[src/rtl/mem_dump_streamer_if.sv]
// Output beat bus of mem_dump_streamer: valid/ready handshake carrying data, source address and last flag.
interface mem_dump_streamer_if;
  logic        valid;
  logic [31:0] data;
  logic [31:0] addr;
  logic        last;
  logic        ready;

  modport master (output valid, data, addr, last, input ready);
  modport slave  (input valid, data, addr, last, output ready);
endinterface

[src/rtl/mem_dump_streamer.sv]
// Walks a word range of data memory and streams each word out; first beat 3 cycles after the request, 1 beat/cycle, 2-entry buffer absorbs sink stalls.
// Optional DUMP_CHECKSUM_EN appends a modulo-2^32 sum beat (addr 0xFFFF_FFFC) as the final beat.
module mem_dump_streamer #(
  parameter int DEPTH_WORDS = 1024,
  parameter int CNT_W       = 11
) (
  input  logic                clk,
  input  logic                rst,
  input  logic                i_dump_req,
  input  logic [31:0]         i_dump_base,
  input  logic [CNT_W-1:0]    i_dump_count,
  output logic                o_mem_rd_en,
  output logic [31:0]         o_mem_addr_r,
  input  logic [31:0]         i_mem_data_r,
  mem_dump_streamer_if.master o_stream,
  output logic                o_busy,
  output logic                o_done
);
  typedef enum logic [1:0] {S_IDLE, S_RUN, S_DRAIN, S_DONE} state_t;
  typedef struct packed {
    logic        last;
    logic [31:0] addr;
    logic [31:0] data;
  } beat_t;

  localparam logic [CNT_W-1:0] MAX_CNT = CNT_W'(DEPTH_WORDS);
`ifdef DUMP_CHECKSUM_EN
  localparam logic CS_EN = 1'b1;
`else
  localparam logic CS_EN = 1'b0;
`endif

  state_t           r_state, w_state_nxt;
  logic [31:0]      r_addr, r_rd_addr, r_last_rd_addr;
  logic [CNT_W-1:0] r_remaining, w_count_clamped;
  logic             r_inflight, r_rd_last;
  beat_t            r_buf [2];
  logic             r_wr_ptr, r_rd_ptr;
  logic [1:0]       r_occ, w_slots;
  beat_t            w_head;
  logic             w_fifo_vld, w_out_vld, w_pop, w_fifo_pop, w_issue, w_start;
  logic             w_unused_base_lsb;

  assign w_unused_base_lsb = ^i_dump_base[1:0];
  assign w_head            = r_buf[r_rd_ptr];
  assign w_fifo_vld        = (r_occ != 2'd0);
  assign w_pop             = w_out_vld & o_stream.ready;
  assign w_fifo_pop        = w_pop & w_fifo_vld;
  assign w_count_clamped   = (i_dump_count > MAX_CNT) ? MAX_CNT : i_dump_count;
  assign w_start           = (r_state == S_IDLE) & i_dump_req;

  // Credit the pop happening this cycle so a full pipeline still issues every cycle.
  assign w_slots = r_occ + {1'b0, r_inflight} - {1'b0, w_fifo_pop};
  assign w_issue = (r_state == S_RUN) && (r_remaining != '0) && (w_slots < 2'd2);

`ifdef DUMP_CHECKSUM_EN
  logic [31:0] r_sum;
  logic        w_cs_vld;

  assign w_cs_vld        = (r_state == S_DRAIN) && !w_fifo_vld && !r_inflight;
  assign w_out_vld       = w_fifo_vld | w_cs_vld;
  assign o_stream.data   = w_cs_vld ? r_sum : w_head.data;
  assign o_stream.addr   = w_cs_vld ? 32'hFFFF_FFFC : w_head.addr;
  assign o_stream.last   = w_cs_vld | (w_fifo_vld & w_head.last);

  always_ff @(posedge clk or posedge rst) begin
    if (rst) begin
      r_sum <= '0;
    end else if (w_start) begin
      r_sum <= '0;
    end else if (w_fifo_pop) begin
      r_sum <= r_sum + w_head.data;
    end
  end
`else
  assign w_out_vld       = w_fifo_vld;
  assign o_stream.data   = w_head.data;
  assign o_stream.addr   = w_head.addr;
  assign o_stream.last   = w_fifo_vld & w_head.last;
`endif

  assign o_stream.valid = w_out_vld;

  always_comb begin
    w_state_nxt  = r_state;
    o_mem_rd_en  = w_issue;
    o_mem_addr_r = w_issue ? r_addr : r_last_rd_addr;
    o_busy       = (r_state == S_RUN) || (r_state == S_DRAIN);
    o_done       = (r_state == S_DONE);
    case (r_state)
      S_IDLE:  if (i_dump_req) w_state_nxt = ((w_count_clamped == '0) && !CS_EN) ? S_DONE : S_RUN;
      S_RUN:   if ((r_remaining == '0) || (w_issue && (r_remaining == CNT_W'(1)))) w_state_nxt = S_DRAIN;
      S_DRAIN: if (w_pop && o_stream.last) w_state_nxt = S_DONE;
      S_DONE:  w_state_nxt = S_IDLE;
      default: w_state_nxt = S_IDLE;
    endcase
  end

  always_ff @(posedge clk or posedge rst) begin
    if (rst) begin
      r_state        <= S_IDLE;
      r_addr         <= '0;
      r_rd_addr      <= '0;
      r_last_rd_addr <= '0;
      r_remaining    <= '0;
      r_inflight     <= 1'b0;
      r_rd_last      <= 1'b0;
      r_buf[0]       <= '0;
      r_buf[1]       <= '0;
      r_wr_ptr       <= 1'b0;
      r_rd_ptr       <= 1'b0;
      r_occ          <= 2'd0;
    end else begin
      r_state    <= w_state_nxt;
      r_inflight <= w_issue;
      if (w_start) begin
        r_addr      <= {i_dump_base[31:2], 2'b00};
        r_remaining <= w_count_clamped;
      end else if (w_issue) begin
        r_addr      <= r_addr + 32'd4;
        r_remaining <= r_remaining - CNT_W'(1);
      end
      if (w_issue) begin
        r_last_rd_addr <= r_addr;
        r_rd_addr      <= r_addr;
        r_rd_last      <= (r_remaining == CNT_W'(1)) & ~CS_EN;
      end
      // Read data is only valid the cycle after the read, so capture it now.
      if (r_inflight) begin
        r_buf[r_wr_ptr] <= '{last: r_rd_last, addr: r_rd_addr, data: i_mem_data_r};
        r_wr_ptr        <= ~r_wr_ptr;
      end
      if (w_fifo_pop) r_rd_ptr <= ~r_rd_ptr;
      r_occ <= r_occ + {1'b0, r_inflight} - {1'b0, w_fifo_pop};
    end
  end
endmodule

[src/flat_wrapper.sv]
// flat-port wrapper written by rule: the top's interface ports become plain ports
module mem_dump_streamer_flat 
#(
  parameter int DEPTH_WORDS = 1024,
  parameter int CNT_W       = 11
)
  (clk, rst, i_dump_req, i_dump_base, i_dump_count, o_mem_rd_en, o_mem_addr_r, i_mem_data_r, o_busy, o_done, o_stream_valid, o_stream_data, o_stream_addr, o_stream_last, o_stream_ready);
  mem_dump_streamer_if o_stream_i ();
  input  logic clk;
  input  logic rst;
  input  logic i_dump_req;
  input  logic [31:0] i_dump_base;
  input  logic [CNT_W-1:0] i_dump_count;
  output logic o_mem_rd_en;
  output logic [31:0] o_mem_addr_r;
  input  logic [31:0] i_mem_data_r;
  output logic o_busy;
  output logic o_done;
  output wire logic [$bits(o_stream_i.valid)-1:0] o_stream_valid;
  output wire logic [$bits(o_stream_i.data)-1:0] o_stream_data;
  output wire logic [$bits(o_stream_i.addr)-1:0] o_stream_addr;
  output wire logic [$bits(o_stream_i.last)-1:0] o_stream_last;
  input wire logic [$bits(o_stream_i.ready)-1:0] o_stream_ready;
  assign o_stream_valid = o_stream_i.valid;
  assign o_stream_data = o_stream_i.data;
  assign o_stream_addr = o_stream_i.addr;
  assign o_stream_last = o_stream_i.last;
  assign o_stream_i.ready = o_stream_ready;
  mem_dump_streamer #(.DEPTH_WORDS(DEPTH_WORDS), .CNT_W(CNT_W)) u_core (.clk(clk), .rst(rst), .i_dump_req(i_dump_req), .i_dump_base(i_dump_base), .i_dump_count(i_dump_count), .o_mem_rd_en(o_mem_rd_en), .o_mem_addr_r(o_mem_addr_r), .i_mem_data_r(i_mem_data_r), .o_stream(o_stream_i), .o_busy(o_busy), .o_done(o_done));
endmodule
[config.mk]
export PLATFORM = asap7
export DESIGN_NAME = mem_dump_streamer_flat
export DESIGN_NICKNAME = d
export VERILOG_FILES = /design/src/rtl/mem_dump_streamer_if.sv /design/src/rtl/mem_dump_streamer.sv /design/src/flat_wrapper.sv
export SDC_FILE = /design/constraint.sdc
export NUM_CORES = 1
export LEC_CHECK = 0
export ABC_CLOCK_PERIOD_IN_PS = 646
export BUFFER_PORTS_ARGS = -buffer_cell BUFx4_ASAP7_75t_R
export CORE_ASPECT_RATIO = 0.75
export CORE_MARGIN = 1
export CORE_UTILIZATION = 50
export CORNER = BC
export CTS_CLUSTER_SIZE = 8
export DETAILED_ROUTE_END_ITERATION = 12
export HOLD_SLACK_MARGIN = 12.0
export PLACE_DENSITY = 0.76
export SLEW_MARGIN = 15
export SYNTH_ARGS = -nofsm -noshare
export SYNTH_HDL_FRONTEND = slang
export SYNTH_SLANG_ARGS = --single-unit
[constraint.sdc]
# times in ps, capacitances in fF
create_clock -name clk -period 646 [get_ports clk]
set_input_delay 129.2 -clock clk [delete_from_list [all_inputs] [get_ports clk]]
set_output_delay 129.2 -clock clk [all_outputs]
set_load 10 [all_outputs]
==> run_results.csv, run 1 <==
group,metric,value,unit
job,max-cap-violations,0,
sta,skew,7.73,ps
clock_network,clk_latency,70,ps
worst_setup_path,cp_num_buf_inv,4,
clock_network,root_buffer,"BUFx8",
logic_synthesis,synth_cell_types,40,
power_and_ir_drop,leakage,112,nW
outcome,status,"finished clean",
worst_setup_path,start_kind,"input pin",
die,core_area,341,um2
logic_synthesis,synthCells,1113,
sta,setup_ws,76.5,ps
route,drt-initial-drc-count,242,
clock_network,clk_pin_slew_worst_paths,7,ps
sta,rsz0062_at_grt,"no",
die,num_rows,59,
global_routing,grt_pass1_vias,10800,
global_routing,grt_start_max_net_pins,123,
route,first_pass_iters,4,
route,routed_wl,3600,um
route,routedWlPerCell,2.23,um
global_routing,grt_util_all_layers,10.2,%
route,drc,0,
placed_design,place_congestion,0.548,
worst_hold_path,holdCritPathClass,"register to register",
sta,period_share,88.2,%
logic_synthesis,avgSynthCellArea,0.155,um2
worst_setup_path,critPathMaxStageDelay,42,ps
layout,area_delta_synth_final,22.8,%
route,drtAntennaViolNets,0,
sta,fin_crit,570,ps
clock_network,cts.sinks,237,
power_and_ir_drop,ir_worst_vdd,9.49,mV
logic_synthesis,synthAdderAreaFrac,0,%
layout,n_antenna_cell,0,
logic_synthesis,synth_seq_cells,237,
worst_setup_path,critPathMostFrequentCell,"BUFx4",
die,start_util,50.7,%
power_and_ir_drop,powerDensity,19200,nW/um2
global_routing,grt.overflow.total,0,
worst_setup_path,worstPathArrival,440,ps
worst_setup_path,crit_chain,"BUFx4 -> AO21x1 -> AO221x2 -> INVx1 -> OR3x2 -> BUFx6f -> AOI21x1 -> BUFx4",
clock_network,cts_tree,"done",
worst_setup_path,crit_required,517,ps
route,vias,11800,
layout,layout_common_cells,"237 x DFFASRHQNx1, 237 x TIEHIx1, 175 x BUFx4, 159 x OA21x2, 138 x NAND2x1",
worst_setup_path,cp_max_fo,79,
worst_setup_path,crit_slowest_cell,"INVx1",
global_routing,grt_pass1_wl,5650,um
sta,hold_slack,37.3,ps
logic_synthesis,synthXorXnorAreaFrac,2.42,%
route,viasPerCell,7.33,
worst_setup_path,crit_path_end_kind,"primary output",
placed_design,hpwl,2410,um
sta,tightestPinTransition,215,ps
die,die-area,424,um2
sta,hold_viol_final,0,
die,die_w,23.5,um
clock_network,numCtsBuffers,35,
clock_network,holdBufCountCts,0,
layout,drive_above_1_share,33.9,%
sta,report.final.setup_viol,0,
logic_synthesis,yosys_warnings,1,
logic_synthesis,syn-cell-area,173,um2
logic_synthesis,synth_comb_area_leader,"compound AO/OA/AOI/OAI gates",
placed_design,dp_slack,109,ps
die,die-height,18.1,um
clock_network,ctsResizeCount,0,
layout,fin_nets,1572,
sta,timing.setup.tns,0,ps
die,boundaryPins,180,
clock_network,cts_setup_buffers,0,
placed_design,numPortBuffers,175,
logic_synthesis,synth-simple-area-share,19.5,%
clock_network,htree_levels,2,
sta,slew_headroom,32.7,%
clock_network,clock_path_buffers,3,
logic_synthesis,ys_seq_area_share,52.0,%
sta,slew_viol_final,0,
worst_setup_path,path_class,"input pin to primary output",
logic_synthesis,synth_compound_area_share,20.4,%
sta,fmax,1760,MHz
worst_setup_path,critPathTopFamily,"buffers and inverters",
layout,utilization,62.2,%
-- kinds of logic (layout without fill, tap and decap cells) --
kind of cell           after synthesis  in the layout
XOR/XNOR                            26             26
flip-flops                         237            237
AO/OA/AOI/OAI                      316            316
buffers and inverters              162            307
other                                2            239
AND/OR/NAND/NOR                    370            370
-- power breakdown --
| group | total, W | leakage, nW | switching (W) | internal, W |
|---|---|---|---|---|
| clock | 0.000735 | 11.4 | 0.000258 | 0.000477 |
| sequential | 0.00123 | 28.8 | 0.000246 | 0.000984 |
| combinational | 0.00211 | 71.6 | 0.00125 | 0.000860 |
-- routing by layer --
layer	wire length [um]	up-vias	global-route usage, %
M5	149	0	2.75
M4	375	172	2.90
M6	0	0	0
M2	1360	6649	25.2
M7	0	-	0
M3	1720	764	19.6
M1	-	4242	-
-- synth_stat cells --
| library cell | instances | area, um2 |
|---|---|---|
| OR3x4 | 2 | 0.262 |
| AND3x1 | 46 | 4.02 |
| OR5x1 | 16 | 1.87 |
| AND4x1 | 8 | 0.816 |
| AO31x2 | 10 | 2.33 |
| OR4x2 | 1 | 0.117 |
| NOR3x1 | 2 | 0.321 |
| INVx2 | 1 | 0.0583 |
| AO21x1 | 26 | 2.27 |
| OA21x2 | 159 | 16.2 |
| OAI21x1 | 11 | 1.28 |
| OAI22x1 | 1 | 0.146 |
| AOI22x1 | 1 | 0.146 |
| AOI21x1 | 96 | 11.2 |
| NAND3x1 | 3 | 0.481 |
| TIEHIx1 | 1 | 0.0437 |
| AO221x2 | 1 | 0.160 |
| DFFASRHQNx1 | 237 | 89.8 |
| INVx1 | 80 | 3.50 |
| OR2x2 | 12 | 1.05 |
| AOI211x1 | 1 | 0.175 |
| OR3x1 | 50 | 4.37 |
| XNOR2x2 | 13 | 2.08 |
| NAND2x1 | 139 | 12.2 |
| BUFx3 | 6 | 0.525 |
| AND2x2 | 57 | 4.99 |
| OR3x2 | 1 | 0.102 |
| OR4x1 | 15 | 1.53 |
| BUFx4f | 2 | 0.233 |
| XNOR2x1 | 1 | 0.175 |
| OA211x2 | 7 | 0.816 |
| AO221x1 | 1 | 0.146 |
| BUFx2 | 73 | 5.32 |
| XOR2x2 | 12 | 1.92 |
| AO22x1 | 1 | 0.131 |
| AND5x1 | 1 | 0.117 |
| TIELOx1 | 1 | 0.0437 |
| NOR2x1 | 16 | 1.40 |
| AND4x2 | 1 | 0.117 |
| AO32x1 | 1 | 0.117 |
-- worst reg2reg max path, stage by stage (launching register included) --
cell	delay, ps
DFFASRHQNx1	46
BUFx3	37
INVx1	101
NAND2x2	121
BUFx6f	48
OA21x2	70
-- final cells by class --
type	instances	area [um2]
multi-input combinational	712	73.2
timing repair buffer	187	19.6
tie	239	10.5
clock inverter	3	1.20
fill	1760	129
inverter	81	3.59
clock buffer	36	10.7
tap	118	3.44
sequential	237	89.8
-- through the flow --
stage	total power (W)	std cells	instance area, um2
6_report	0.00408	1613	212
5_1_grt	0.00419	1613	212
4_1_cts	0.00409	1612	212
3_5_place_dp	0.00335	1573	200
3_3_place_gp	0.00333	1573	200
2_1_floorplan	0.00292	1350	183
-- state kept, by name, summed over array words and instances, names as in the netlist --
signal / count
u_core.r_buf: 126
u_core.r_last_rd_addr: 32
u_core.r_addr: 30
u_core.r_rd_addr: 30
u_core.r_remaining: 11
u_core.r_occ: 2
u_core.r_state: 2
u_core.r_inflight: 1
u_core.r_rd_last: 1
u_core.r_rd_ptr: 1
u_core.r_wr_ptr: 1
-- path summary, 6_finish.rpt --
| kind | startpoint | end | slack, ps | depth (start not counted) |
|---|---|---|---|---|
| worst min register to register | u_core.r_last_rd_addr[4]$_DFF_PP0_ | u_core.r_last_rd_addr[4]$_DFF_PP0_ | 37 | 1 |
| worst max-delay path | o_stream_ready | o_mem_addr_r[14] | 76 | 8 |
| worst max register to register | u_core.r_inflight$_DFF_PP0_ | u_core.r_buf[88]$_DFFE_PP0P_ | 204 | 5 |
| max in group asynchronous | rst | u_core.r_addr[27]$_DFFE_PP0P_ | 409 | 4 |
| min in group asynchronous | rst | u_core.r_buf[66]$_DFFE_PP0P_ | 84 | 2 |
| worst min-delay path | u_core.r_last_rd_addr[4]$_DFF_PP0_ | u_core.r_last_rd_addr[4]$_DFF_PP0_ | 37 | 1 |
(Power assumes the default switching activity.)
==> run 2: changes to the inputs <==
--- a/config.mk
+++ b/config.mk
@@ -5,13 +5,13 @@
 export SDC_FILE = /design/constraint.sdc
 export NUM_CORES = 1
 export LEC_CHECK = 0
+export ABC_AREA = 1
 export ABC_CLOCK_PERIOD_IN_PS = 646
 export BUFFER_PORTS_ARGS = -buffer_cell BUFx4_ASAP7_75t_R
-export CORE_ASPECT_RATIO = 0.75
+export CORE_ASPECT_RATIO = 1.75
 export CORE_MARGIN = 1
 export CORE_UTILIZATION = 50
 export CORNER = BC
-export CTS_CLUSTER_SIZE = 8
 export DETAILED_ROUTE_END_ITERATION = 12
 export HOLD_SLACK_MARGIN = 12.0
 export PLACE_DENSITY = 0.76
==> run 2 against run 1 <==
  * Global-route usage shrank 0.64 points
  * Clock skew decreased by 1.4 ps
  * Critical path type is now register to primary output
  * Clock power down 50%
  * Register-to-register slack gained 52 ps
  * Cell count rose by 14%
  * First-iteration DRC count up 5.0%
  * Design area rose by 1.1%
  * Area after synthesis grew 4.1%
  * Die area grew 4.2%
  * Largest cell class unchanged
  * Via count decreased by 0.25%
==> run_results.csv, run 2 <==
group,metric,value,unit
route,wl_m3,1820,um
global_routing,grt_pass1_wl,5610,um
layout,layout_common_cells,"237 x DFFASRHQNx1, 237 x TIEHIx1, 199 x AO21x1, 189 x NOR2x1, 175 x BUFx4",
worst_setup_path,rr_worst_depth,10,
die,die-height,27.1,um
logic_synthesis,yosys_warnings,1,
clock_network,cts_setup_buffers,0,
worst_setup_path,crit_chain,"INVx2 -> OA211x2 -> BUFx4",
sta,fin_crit,509,ps
route,routedWlPerCell,1.90,um
sta,tightestPinTransition,227,ps
worst_setup_path,crit_path_start,"u_core.r_rd_ptr$_DFFE_PP0P_",
placed_design,placed_cells,1818,
placed_design,numPortBuffers,175,
clock_network,numCtsBuffers,13,
worst_hold_path,whs_path_depth,1,
sta,period_share,78.9,%
clock_network,root_buffer,"BUFx8",
worst_setup_path,worstPathArrival,380,ps
worst_hold_path,hold_start,"u_core.r_last_rd_addr[0]$_DFF_PP0_",
worst_setup_path,cp_num_buf_inv,2,
logic_synthesis,ys_top_cells_by_area,"DFFASRHQNx1 50%, AO21x1 9.7%, NOR2x1 9.3%",
sta,hold_slack,38.6,ps
placed_design,hpwl,2490,um
sta,skew,6.29,ps
clock_network,clock_path_buffers,3,
global_routing,grt.overflow.total,0,
worst_setup_path,critPathTopFamily,"buffers and inverters",
worst_setup_path,timing.rr.start,"u_core.r_inflight$_DFF_PP0_",
layout,utilization,60.5,%
route,wl_m2,1260,um
worst_setup_path,critPathMaxStageDelay,107,ps
die,core_area,354,um2
logic_synthesis,synthCells,1280,
die,start_util,50.8,%
layout,n_antenna_cell,0,
worst_setup_path,crit_cells,3,
route,vias,11800,
route,viasPerCell,6.42,
worst_setup_path,crit_path_end_kind,"primary output",
die,die_w,16.3,um
die,boundaryPins,180,
clock_network,ctsResizeCount,0,
clock_network,clk_latency,65,ps
worst_setup_path,path_class,"register to primary output",
clock_network,cts_tree,"done",
layout,fin_cells,1838,
route,drtAntennaViolNets,0,
worst_setup_path,cp_max_fo,35,
sta,timing.setup.tns,0,ps
route,drt-initial-drc-count,254,
route,drc,0,
worst_setup_path,crit_slowest_cell,"DFFASRHQNx1",
logic_synthesis,ys.flop_type,"DFFASRHQNx1",
power_and_ir_drop,powerDensity,16000,nW/um2
logic_synthesis,synth_top_area_share,50.0,%
worst_setup_path,r2r-end,"u_core.r_remaining[8]$_DFFE_PP0P_",
die,die-area,442,um2
sta,fmax,1960,MHz
clock_network,holdBufCountCts,0,
job,max-cap-violations,0,
route,first_pass_iters,3,
sta,slew_headroom,29.2,%
logic_synthesis,synth_cell_types,22,
logic_synthesis,synthTopCellsByCount,"237 x DFFASRHQNx1, 199 x AO21x1, 191 x NOR2x1",
logic_synthesis,avgSynthCellArea,0.140,um2
clock_network,htree_levels,1,
clock_network,clk_pin_slew_worst_paths,17,ps
clock_network,cts.sinks,237,
logic_synthesis,synth_seq_cells,237,
worst_hold_path,worstHoldEndpoint,"u_core.r_last_rd_addr[0]$_DFF_PP0_",
route,m4WireLength,345,um
power_and_ir_drop,leakage,101,nW
global_routing,grt_util_all_layers,9.56,%
layout,top_register,"u_core.r_buf",
worst_hold_path,holdCritPathClass,"register to register",
logic_synthesis,yosysMostFrequentCell,"DFFASRHQNx1",
worst_setup_path,crit_required,517,ps
worst_setup_path,ff2ff_setup_slack,256,ps
sta,rsz0062_at_grt,"no",
route,routed_wl,3490,um
power_and_ir_drop,ir_worst_vdd,5.39,mV
worst_setup_path,start_kind,"register",
global_routing,grt_pass1_vias,11100,
sta,slew_viol_final,0,
logic_synthesis,ys_seq_area_share,50.0,%
sta,hold_viol_final,0,
layout,area_delta_synth_final,19.3,%
global_routing,grt_start_max_net_pins,83,
outcome,status,"finished clean",
die,num_rows,92,
layout,fin_nets,1728,
logic_synthesis,synthArstFlopShare,100,%
logic_synthesis,syn-cell-area,180,um2
placed_design,place_congestion,0.555,
layout,top_regs,"u_core.r_buf x126, u_core.r_last_rd_addr x32",
logic_synthesis,yosysTopAreaCell,"DFFASRHQNx1",
layout,drive_above_1_share,21.6,%
layout,largest_reg_flops,126,
sta,report.final.setup_viol,0,
## run 2: layout make-up
type                            instances  area (um2)
Clock buffer                           17        4.02
Clock inverter                          3       0.569
Fill cell                            1877         140
Inverter                              154        6.78
Multi-Input combinational cell        816        78.1
Sequential cell                       237        89.8
Tap cell                              184        5.37
Tie cell                              239        10.5
Timing Repair Buffer                  188        19.2
## run 2: report_power, final
group	switching [W]	internal [W]	total, W
clock network	0.000189	0.000175	0.000364
registers	0.000194	0.000854	0.00105
logic	0.00123	0.000777	0.00201
total	0.00161	0.00181	0.00342
## run 2: worst max-delay path by stage
stage / to / slack (ps)
2_1_floorplan: u_core.r_addr[10]$_DFFE_PP0P_ / 67
3_3_place_gp: o_mem_addr_r[30] / 160
3_5_place_dp: o_mem_addr_r[30] / 161
4_1_cts: o_stream_last / 134
5_1_grt: o_stream_last / 124
6_report: o_stream_last / 137
## run 2: cells by family (layout without fill, tap and decap cells)
logic type	Yosys count	count (layout)	synth area share, %
AOI/OAI and AO/OA	365	365	20.3
DFF	237	237	50.0
other	2	239	0.0487
xor gates and xnor gates	18	18	1.61
buffers and inverters	225	362	6.63
and+or+nand+nor	433	433	21.4
## run 2: metal layers
| metal | share of wire [%] | GRT usage (%) |
|---|---|---|
| M2 | 36 | 22.3 |
| M3 | 52 | 20.7 |
| M4 | 9.9 | 2.01 |
| M5 | 2.0 | 1.57 |
| M6 | 0 | 0 |
| M7 | 0 | 0 |
## run 2: stage by stage
step / worst slack, ps / power [W] / area [um2]
2_1_floorplan: 66.5 / 0.00269 / 190
3_3_place_gp: 160 / 0.00305 / 210
3_5_place_dp: 161 / 0.00307 / 210
4_1_cts: 134 / 0.00343 / 214
5_1_grt: 124 / 0.00353 / 214
6_report: 137 / 0.00342 / 214
## run 2: worst register-to-register path: cells and delay by family, from the launching register on
family	cells	stage delay (ps)
compound gates	2	24
simple gates	5	183
flops	1	57
buf+inv	3	120
==> run 3: changes to the inputs <==
--- a/config.mk
+++ b/config.mk
@@ -5,8 +5,8 @@
 export SDC_FILE = /design/constraint.sdc
 export NUM_CORES = 1
 export LEC_CHECK = 0
-export ABC_AREA = 1
-export ABC_CLOCK_PERIOD_IN_PS = 646
+export ABC_AREA = 0
+export ABC_CLOCK_PERIOD_IN_PS = 459
 export BUFFER_PORTS_ARGS = -buffer_cell BUFx4_ASAP7_75t_R
 export CORE_ASPECT_RATIO = 1.75
 export CORE_MARGIN = 1
@@ -14,7 +14,7 @@
 export CORNER = BC
 export DETAILED_ROUTE_END_ITERATION = 12
 export HOLD_SLACK_MARGIN = 12.0
-export PLACE_DENSITY = 0.76
+export PLACE_DENSITY = 0.79
 export SLEW_MARGIN = 15
 export SYNTH_ARGS = -nofsm -noshare
 export SYNTH_HDL_FRONTEND = slang
==> constraint.sdc (replaced) <==
# times in ps, capacitances in fF
create_clock -name clk -period 459 [get_ports clk]
set_input_delay 91.8 -clock clk [delete_from_list [all_inputs] [get_ports clk]]
set_output_delay 91.8 -clock clk [all_outputs]
set_load 10 [all_outputs]
==> run 3 against run 2 <==
  * Worst hold slack lost 1.1 ps
  * Die area shrank 3.6%
  * Power grew 53%
  * Global-route usage is essentially flat
  * Sequential share of layout area grew 1.4 points
  * Setup slack lost 120 ps
  * Sequential power grew 62%
  * Routed wire length shrank 3.0%
  * Largest cell class unchanged
==> run_results.csv, run 3 (synthesis gave the netlist of run 1 again) <==
group,metric,value,unit
worst_setup_path,cp_max_fo,79,
layout,fin_nets,1557,
power_and_ir_drop,switching_share,45.4,%
worst_setup_path,rr_worst_depth,7,
clock_network,cts.sinks,237,
sta,tightestPinTransition,206,ps
sta,slew_viol_final,0,
clock_network,ctsResizeCount,0,
worst_setup_path,r2r-end,"u_core.r_addr[30]$_DFFE_PP0P_",
route,routedWlPerCell,2.04,um
die,die-height,26.6,um
sta,setup_ws,17.0,ps
clock_network,holdBufCountCts,0,
worst_setup_path,crit_path_end_kind,"primary output",
clock_network,htree_levels,1,
clock_network,clk_latency,62,ps
route,m4WireLength,319,um
worst_setup_path,cp_num_buf_inv,4,
sta,skew,5.88,ps
die,core_area,340,um2
layout,area_delta_synth_final,20.2,%
placed_design,numPortBuffers,175,
worst_setup_path,crit_slowest_cell,"DFFASRHQNx1",
layout,drive_above_1_share,33.4,%
worst_hold_path,hold_start,"u_core.r_last_rd_addr[31]$_DFF_PP0_",
die,num_rows,90,
power_and_ir_drop,ir_worst_vdd,6.29,mV
route,viasPerCell,6.84,
sta,hold_viol_final,0,
clock_network,root_buffer,"BUFx8",
layout,n_antenna_cell,0,
global_routing,grt_start_max_net_pins,119,
global_routing,grt_pass1_vias,10500,
worst_setup_path,path_class,"register to primary output",
clock_network,cts_setup_buffers,0,
sta,timing.setup.tns,0,ps
layout,top_register,"u_core.r_buf",
sta,rsz0062_at_grt,"no",
sta,report.final.setup_viol,0,
worst_hold_path,whs_path_depth,1,
route,routed_wl,3390,um
clock_network,clk_pin_slew_worst_paths,15,ps
worst_hold_path,worstHoldEndpoint,"u_core.r_last_rd_addr[31]$_DFF_PP0_",
placed_design,dp_slack,50.2,ps
outcome,status,"finished clean",
placed_design,hpwl,2390,um
die,start_util,50.8,%
placed_design,place_congestion,0.540,
die,die-area,426,um2
clock_network,clock_path_buffers,3,
die,boundaryPins,180,
power_and_ir_drop,leakage,106,nW
worst_hold_path,holdCritPathClass,"register to register",
layout,top_regs,"u_core.r_buf x126, u_core.r_last_rd_addr x32",
layout,largest_reg_flops,126,
route,drt-initial-drc-count,225,
sta,fmax,2260,MHz
route,wl_m3,1780,um
worst_setup_path,crit_chain,"INVx1 -> NAND2x1 -> BUFx3 -> OR3x2 -> BUFx6f -> AOI21x1 -> BUFx4",
layout,layout_common_cells,"237 x DFFASRHQNx1, 237 x TIEHIx1, 175 x BUFx4, 159 x OA21x2, 138 x NAND2x1",
power_and_ir_drop,combPwrFrac,57.0,%
global_routing,grt_pass1_wl,5460,um
route,vias,11400,
power_and_ir_drop,powerDensity,25100,nW/um2
layout,n_fill_cell,1736,
worst_setup_path,ff2ff_setup_slack,158,ps
power_and_ir_drop,internal_power,0.00285,W
clock_network,cts_tree,"done",
worst_setup_path,critPathMaxStageDelay,61,ps
global_routing,grt.overflow.total,0,
worst_setup_path,timing.rr.start,"u_core.r_state[0]$_DFFE_PP0P_",
global_routing,grt_util_all_layers,9.60,%
route,first_pass_iters,4,
sta,slew_headroom,35.6,%
power_and_ir_drop,power.share.clock,10.3,%
worst_setup_path,crit_required,367,ps
sta,fin_crit,442,ps
sta,period_share,96.3,%
clock_network,numCtsBuffers,13,
worst_setup_path,critPathTopFamily,"buffers and inverters",
worst_setup_path,start_kind,"register",
route,drtAntennaViolNets,0,
worst_setup_path,worstPathArrival,350,ps
die,die_w,16.0,um
route,drc,0,
power_and_ir_drop,seq_power_share,32.6,%
route,wl_m2,1210,um
job,max-cap-violations,0,
power_and_ir_drop,p_switching,0.00237,W
## run 3: metrics by stage
stage                     std cells  utilization [%]  total power (W)  cell area (um2)  hold WS [ps]
final                          1663             61.1          0.00522              208          37.5
after global routing           1663             61.1          0.00537              208          38.0
after CTS                      1662             61.0          0.00523              207          37.6
after detailed placement       1642             59.5          0.00470              202          37.3
after global placement         1642             59.5          0.00467              202          37.2
after floorplan                1350                -          0.00410              183          38.4
## run 3: power groups by stage
stage,Combinational (W),Sequential [W],Clock (W)
after floorplan,0.00244,0.00167,0
after global placement,0.00296,0.00172,0
after detailed placement,0.00298,0.00173,0
after CTS,0.00298,0.00170,0.000545
after global routing,0.00308,0.00172,0.000564
final,0.00298,0.00170,0.000538
## run 3: cell type report
type | count | area [um2] | area share, %
well taps | 180 | 5.25 | 2.53
inverters | 81 | 3.62 | 1.74
flip-flops and latches | 237 | 89.8 | 43.3
repair buffers | 194 | 20.1 | 9.69
tie cells | 239 | 10.5 | 5.04
clock buffers | 16 | 4.27 | 2.06
clock inverters | 4 | 0.846 | 0.407
multi-input cells | 712 | 73.2 | 35.3
## run 3: worst max path at each step
stage | start | end | cells after the start | slack, ps
global placement | o_stream_ready | o_mem_addr_r[29] | 9 | 52
finish | u_core.r_state[0]$_DFFE_PP0P_ | o_mem_addr_r[30] | 7 | 17
CTS | u_core.r_state[0]$_DFFE_PP0P_ | o_mem_addr_r[29] | 7 | 30
global route | u_core.r_state[0]$_DFFE_PP0P_ | o_mem_addr_r[30] | 7 | 9
floorplan | o_stream_ready | o_mem_addr_r[2] | 9 | 95
detailed placement | o_stream_ready | o_mem_addr_r[29] | 9 | 50
## run 3: layer usage
metal	global-route usage (%)	share of wire, %	vias to the layer above
M4	2.34	9.4	63
M6	0	0	0
M7	0	0	-
M2	21.9	36	6497
M3	20.8	53	602
M1	-	-	4215
M5	1.73	2.0	0
## run 3: worst reg2reg max path, stage by stage, from the launching register on
cell,delay [ps]
DFFASRHQNx1,61
INVx1,27
NAND2x1,9
BUFx3,25
OR3x2,34
BUFx6f,37
OR4x1,84
AOI21x1,10
